**src/rtl/fetch_unit.sv**
```systemverilog
// Fetch unit: owns the PC, issues one IMEM read per cycle and buffers responses
// in a 2-entry queue presented to decode through a valid/ready handshake.
module fetch_unit #(
  parameter logic [31:0] RESET_PC = 32'h0000_3000,
  parameter logic [31:0] EXC_PC   = 32'h0000_4180
) (
  input  logic        clk,
  input  logic        reset,
  output logic        imem_req,
  output logic [31:0] imem_addr,
  input  logic [31:0] imem_rdata,
  input  logic        redir_valid,
  input  logic [31:0] redir_pc,
  input  logic        exc_valid,
  output logic        inst_valid,
  input  logic        inst_ready,
  output logic [31:0] inst,
  output logic [31:0] inst_pc,
  output logic        inst_adel
);

  typedef enum logic {S_RUN, S_HALT} state_t;

  typedef struct packed {
    logic [31:0] data;
    logic [31:0] pc;
    logic        adel;
  } entry_t;

  state_t      state_q, state_d;
  logic [31:0] pc_q, pc_d;
  logic        infl_q, infl_d;
  logic [31:0] tag_pc_q, tag_pc_d;
  logic        tag_adel_q, tag_adel_d;
  logic [1:0]  occ_q, occ_d;
  entry_t      q0_q, q0_d, q1_q, q1_d;

  logic        flush, pop, push, go;
  logic [2:0]  used;
  entry_t      new_entry;

  assign flush = exc_valid | redir_valid;
  assign pop   = inst_valid & inst_ready;
  assign push  = infl_q & ~flush;
  // Credits: queued entries plus the in-flight fetch, minus the one leaving now.
  assign used  = {1'b0, occ_q} + {2'b00, infl_q} - {2'b00, pop};
  assign go    = ~reset & ~flush & (state_q == S_RUN) & (used < 3'd2);

  assign new_entry.data = tag_adel_q ? '0 : imem_rdata;
  assign new_entry.pc   = tag_pc_q;
  assign new_entry.adel = tag_adel_q;

  assign imem_addr  = pc_q;
  assign inst_valid = (occ_q != 2'd0);
  assign inst       = q0_q.data;
  assign inst_pc    = q0_q.pc;
  assign inst_adel  = q0_q.adel;

  always_comb begin
    pc_d       = pc_q;
    state_d    = state_q;
    infl_d     = go;
    tag_pc_d   = tag_pc_q;
    tag_adel_d = tag_adel_q;
    imem_req   = 1'b0;
    if (flush) begin
      pc_d    = exc_valid ? EXC_PC : redir_pc;
      state_d = S_RUN;
    end else if (go) begin
      tag_pc_d = pc_q;
      if (pc_q[1:0] == 2'b00) begin
        imem_req   = 1'b1;
        pc_d       = pc_q + 32'd4;
        tag_adel_d = 1'b0;
      end else begin
        tag_adel_d = 1'b1;
        state_d    = S_HALT;
      end
    end
  end

  // Slot 1 is kept zero whenever occ<2 and slot 0 whenever empty, so the
  // head outputs read as zero while nothing is queued.
  always_comb begin
    occ_d = occ_q;
    q0_d  = q0_q;
    q1_d  = q1_q;
    if (flush) begin
      occ_d = 2'd0;
      q0_d  = '0;
      q1_d  = '0;
    end else begin
      case ({push, pop})
        2'b10: begin
          if (occ_q == 2'd0) q0_d = new_entry;
          else               q1_d = new_entry;
          occ_d = occ_q + 2'd1;
        end
        2'b01: begin
          q0_d  = q1_q;
          q1_d  = '0;
          occ_d = occ_q - 2'd1;
        end
        2'b11: begin
          if (occ_q == 2'd1) begin
            q0_d = new_entry;
          end else begin
            q0_d = q1_q;
            q1_d = new_entry;
          end
        end
        default: ;
      endcase
    end
  end

  always_ff @(posedge clk or posedge reset) begin
    if (reset) begin
      state_q    <= S_RUN;
      pc_q       <= RESET_PC;
      infl_q     <= 1'b0;
      tag_pc_q   <= '0;
      tag_adel_q <= 1'b0;
      occ_q      <= 2'd0;
      q0_q       <= '0;
      q1_q       <= '0;
    end else begin
      state_q    <= state_d;
      pc_q       <= pc_d;
      infl_q     <= infl_d;
      tag_pc_q   <= tag_pc_d;
      tag_adel_q <= tag_adel_d;
      occ_q      <= occ_d;
      q0_q       <= q0_d;
      q1_q       <= q1_d;
    end
  end

endmodule

```
**config.mk**
```make
export PLATFORM = asap7
export DESIGN_NAME = fetch_unit
export DESIGN_NICKNAME = d
export VERILOG_FILES = /design/src/rtl/fetch_unit.sv
export SDC_FILE = /design/constraint.sdc
export NUM_CORES = 1
export LEC_CHECK = 0
export BUFFER_PORTS_ARGS = -buffer_cell BUFx2_ASAP7_75t_R
export CAP_MARGIN = 25
export CORE_UTILIZATION = 38
export CORNER = TC
export DETAILED_ROUTE_END_ITERATION = 10
export PLACE_DENSITY = 0.69
export SLEW_MARGIN = 25
export SYNTH_ARGS = -nofsm -noshare
export SYNTH_HDL_FRONTEND = slang
export SYNTH_SLANG_ARGS = --single-unit
```
**constraint.sdc**
```tcl
# times in ps, capacitances in fF
create_clock -name clk -period 880 [get_ports clk]
set_input_delay 44 -clock clk [delete_from_list [all_inputs] [get_ports clk]]
set_output_delay 44 -clock clk [all_outputs]
set_load 0.5 [all_outputs]
```
======== Word level (Yosys, flattened, before mapping) ========
Index checks and enable logic that the tools add are counted.
word-level totals
  memories ................................ 0
  logic and storage cells ................. 69
  bits in read-only memories .............. 0
  bits in writable memories ............... 0
  latch bits .............................. 0
  flip-flop bits (word level) ............. 199
operators by class
  reductions and logical operators ........ 12
  multiply operators ...................... 0
  bitwise logic cells ..................... 9
  shift operators ......................... 0
  magnitude comparators ................... 1
  multiplexer cells ....................... 22
  divide/modulo/power cells ............... 0
  eq/ne operators ......................... 8
  $add $sub $neg .......................... 5
operator list
  cell                                                 count
  2-to-1 mux 65 bit                                    6
  case mux 65 bit (3 select lines)                     2
  2-to-1 mux 32 bit                                    5
  adder 32 x 3 -> 32 bit (second input constant)       1
  != test 3 bit (second input constant)                3
  AND reduction 2 bit                                  4
  2-to-1 mux 1 bit                                     7
  nonzero test 2 bit                                   3
  bitwise AND 1 bit                                    5
  == test 2 x 1 -> 1 bit (second input constant)       2
  == test 2 bit (second input constant)                2
  logical NOT 2 bit                                    2
  case mux 2 bit (2 select lines)                      1
  nonzero test 4 bit                                   1
  adder 2 x 1 -> 3 bit                                 1
  < comparator 3 x 2 -> 1 bit (second input constant)  1
  inverter 1 bit                                       3
  AND reduction 3 bit                                  1
  nonzero test 3 bit                                   1
  subtractor 3 x 1 -> 3 bit                            1
  adder 2 x 1 -> 2 bit (second input constant)         1
  2-to-1 mux 2 bit                                     1
  != test 2 bit (second input constant)                1
  subtractor 2 x 1 -> 2 bit (second input constant)    1
  OR 1 bit                                             1

======== Longest topological paths before layout ========
  depth after elaboration ................. 7
  gate-level depth with buffers ........... 8
  depth with buffers taken out ............ 6

======== Worst setup path after synthesis ========
OpenSTA, ideal clock, no wires.
  path kind ............................... in2reg
  start ................................... input port reset
  end ..................................... register pc_q[14] (netlist: imem_addr[14])
  arrival time ............................ 893.5 ps
  setup time .............................. 26.0 ps
  required time ........................... 854.0 ps
  path slack .............................. -39.4 ps
  buffers on the path ..................... 1
  cell stages on the path ................. 6
  path through ............................ INVx1 > AND5x1 > NAND2x1 > BUFx2 > OR4x1 > AOI22x1
between the ends
  cells in the longest elaborated chain, start to end .. 6
ends and longest elaborated chain
  item                                  RTL line  source
  from (decl)                           8         input logic reset,
  inverter 1 bit                        47        assign go = ~reset & ~flush & (state_q == S_RUN) & (used < 3'd2);
  bitwise AND 1 bit (3 in series)       47
  nonzero test 2 bit (no source line)   -
  AND reduction 2 bit (no source line)  -
  to (signal assigned)                  129       pc_q <= pc_d;
  to (decl)                             31        logic [31:0] pc_q, pc_d;
Every way passes these cells.
A chain may end at the register's enable or synchronous reset.

======== Worst setup path after layout ========
  start ................................... register occ_q[0]
  end ..................................... output port imem_req
between the ends
  cells in the longest elaborated chain, start to end .. 7
  elaborated cells between the ends (all ways) .. 8
ends and longest elaborated chain
  item                                                          RTL line  source
  from (decl)                                                   35        logic [1:0] occ_q, occ_d;
  from (signal assigned)                                        124       occ_q <= 2'd0;
  from (signal assigned)                                        133       occ_q <= occ_d;
  branches (longest 2 deep; another with adder 2 x 1 -> 3 bit)  -
  subtractor 3 x 1 -> 3 bit (*)                                 46        assign used = {1'b0, occ_q} + {2'b00, infl_q} - {2'b00, pop};
  < comparator 3 x 2 -> 1 bit (*)                               47
  bitwise AND 1 bit (*)                                         47
  2-to-1 mux 1 bit (*)                                          69        end else if (go) begin
  2-to-1 mux 1 bit (*)                                          66        if (flush) begin
  to (decl)                                                     9         output logic imem_req,
Every way passes the cells marked *.

==> results.txt <==
----------------------------------------------------
[Clock tree]
  Maximum count of clock buffers along a single path ... 2
  Later-pin clock latency in the skew report ... 90 ps
  H-Tree Depth ... 4
  Count of clock tree sinks ... 199
  TritonCTS clock tree ... done
  CTS Buf Count ... 17
  Register clock-pin slew on the reported worst setup and hold paths ... 20 ps
  Clock root buffer ... BUFx4
  Count of buffers added by post-CTS timing repair for setup ... 0

[Timing]
  Max-Slew Margin vs Limit ... 33.8%
  Max-slew violation count ... 0
  Final Hold Viols ... 0
  Crit path time final ... 443 ps
  Sum of negative setup slack ... 0 ps
  Setup skew after layout ... 6.60 ps
  Peak clock frequency supported by timing ... 2260 MHz
  Slew of the pin with the lowest slew margin ... 212 ps
  Final period util ... 50.4%
  Number of setup violations in the final report ... 0
  RSZ-0062 raised after global routing ... false

[Power and ir drop]
  Total power consumption of the routed design ... 0.000569 W
  Power per unit of standard cell area ... 3030 nW/um2
  P_leak ... 129 nW
  IR Drop Worst-Case VDD ... 0.00144 V

[Logic synthesis]
  Cell taking the most area after synthesis ... DFFASRHQNx1
  Fraction of post-synthesis cell area in the top cell type by area ... 48.4%
  Average size of a mapped cell ... 0.141 um2
  Ys flop type ... DFFASRHQNx1
  Flip-flop and latch count after synthesis ... 199
  Top post-synthesis cells by area ... DFFASRHQNx1 48%, AO21x1 8.4%, OAI22x1 6.5%
  Yosys synthesis warning count ... 1
  Netlist cell types ... 30
  Async S/R FF share, synth ... 100%
  Gate Count Post-Synth ... 1109
  Sequential fraction of the synthesis area ... 48.4%
  Cell area after synthesis ... 156 um2

[Place]
  Port Buf Inserts ... 167
  DP Wirelength ... 2460 um
  Final Wtd Congestion ... 0.559
  Post-Place Cell Area ... 176 um2
  Number of cells in the design after placement ... 1546

[Floorplan]
  Effective utilization at floorplan ... 38.6%
  Row count ... 74
  Floorplan die area ... 495 um2
  Core Region ... 404 um2
  Die outline width ... 22.3 um
  Top Ports ... 168
  Vertical extent of the die ... 22.3 um

[Drt]
  Number of search-and-repair iterations in the first detailed-routing pass ... 4
  Drt wl/cell ... 2.25 um
  Final Routed Wirelength ... 3720 um
  Via count ... 12000
  Initial detailed-routing violation count ... 339
  Post-DR vias/cell ... 7.27
  Number of nets still failing antenna checks after routing ... 0
  Residual DRC ... 0

[Global routing]
  GR Util M2 ... 22.3%
  Busiest layer in global routing ... M2
  Global routing M3 resource utilization ... 16.7%
  Wire length of the first global-routing pass ... 5730 um
  Pin count of the biggest net entering global routing ... 112
  Gr ovfl total ... 0
  Overall fraction of global-route tracks in use ... 8.87%
  M4 Resource Use GR ... 2.97%
  Via count of the first global-routing pass ... 10400

[Hold path]
  End point of the most critical hold path ... imem_addr[10]
  Hold crit path type ... input port to flop
  Number of cells on the worst hold path ... 5
  Beginning of the worst hold path ... redir_pc[10]

[Final layout]
  Layout Cell Area excl Fill ... 188 um2
  Fraction of final layout cells with drive strength greater than 1 ... 28.9%
  Most frequent cells in the layout ... 237 x BUFx2, 199 x DFFASRHQNx1, 199 x TIEHIx1, 149 x INVx1, 149 x AO21x1
  Antenna diodes ... 0
  Area used by multi-input combinational logic ... 67.1 um2
  Area growth from synthesis to layout ... 20.7%
  Number of fill cells ... 2020
  Number of standard cells in the layout, taps in and fillers out ... 1651
  Register area ... 75.4 um2
  Commonest non-fill, non-tap cell in the layout ... BUFx2
  Number of nets in the layout ... 1560

[Setup path]
  Count of cells along the worst register-to-register path ... 7
  Peak fanout along the critical path ... 17
  Kind of start point of the critical path ... flop
  Kind of end point of the critical path ... output port
  Capturing point of the worst reg2reg path ... inst_pc[13]
  Worst path arrival time ... 399 ps
  Required time of the critical path ... 836 ps
  Type of the worst setup path ... flop to output port
  Critical R2R Launch ... occ_q[0]
  R2R setup slack ... 444 ps

[Run]
  Maximum capacitance violations ... 0

[Run status]
  Outcome ... finished clean

----------------------------------------------------
-- metal layers --
metal	vias up	wire [um]
M7	-	0
M3	952	1740
M2	6643	1410
M4	76	499
M1	4330	-
M5	0	67
M6	0	0
-- layout make-up --
| cell class | count | share of cell area [%] |
|---|---|---|
| clock buffer | 18 | 1.88 |
| clock inverter | 13 | 1.19 |
| inverter | 151 | 3.55 |
| multi-input combinational | 667 | 35.7 |
| sequential | 199 | 40.1 |
| tap | 148 | 2.29 |
| tie | 199 | 4.63 |
| timing repair buffer | 256 | 10.7 |
-- cell usage after synthesis, types with 12 or more instances --
library cell and instances:
OA21x2 74, AO32x1 25, OR3x1 15, OA211x2 12, OR4x1 14, NOR2x1 41, OAI22x1 70, AND2x2 12
OR2x2 39, INVx1 150, AND3x1 69, NAND2x1 82, OAI21x1 36, DFFASRHQNx1 199, BUFx2 84, AO21x1 150
-- timing repair --
item                                   CTS  global route
endpoints found under the hold margin  109             6
resized for setup                        0             0
hold buffers                            66             4
-- sequential cells by signal (all words and copies together) (netlist names) --
register    cells
inst_adel       1
tag_pc_q       32
imem_addr      32
state_q         1
occ_q           2
infl_q          1
q1_q           65
inst           32
tag_adel_q      1
inst_pc        32
-- report_power, final --
group          switching (W)  total [W]  internal [W]
Clock               0.000109   0.000202     0.0000929
Sequential         0.0000219   0.000231      0.000209
Combinational      0.0000726   0.000136     0.0000637
Total               0.000203   0.000569      0.000366
-- logic make-up (layout without fill, tap and decap cells) --
family                 count (synthesis)  in the layout  share of synthesized area [%]
AO/OA/AOI/OAI                        384            384                           26.8
XOR/XNOR                               2              2                          0.206
buffers and inverters                242            438                           8.56
flip-flops                           199            199                           48.4
other                                  1            199                         0.0280
AND/OR/NAND/NOR                      281            281                           16.1
-- worst max-delay path, cell delays in order, from the launching register on --
cell and delay (ps):
DFFASRHQNx1 82, AO21x1 39, AO21x1 33, NAND2x1 70, INVx2 45, BUFx2 32
-- worst max path at each step --
stage,from,to,slack [ps],cells after the start
after global placement,inst_ready,inst[7],420,6
after CTS,occ_q[0],imem_req,443,5
final,occ_q[0],imem_req,437,5
after floorplan,reset,imem_addr[14],295,6
after global routing,occ_q[0],imem_req,427,5
after detailed placement,redir_valid,q1_q[55],429,5
-- metrics by stage --
stage / utilization [%] / worst slack, ps / hold WS (ps)
finish: 46.6 / 437 / 5.76
global route: 46.6 / 427 / 0.101
CTS: 46.3 / 443 / 0.134
detailed placement: 43.6 / 429 / 55.7
global placement: 43.6 / 420 / 55.2
floorplan: - / 295 / 51.8
Power figures use the tool's default switching activity.
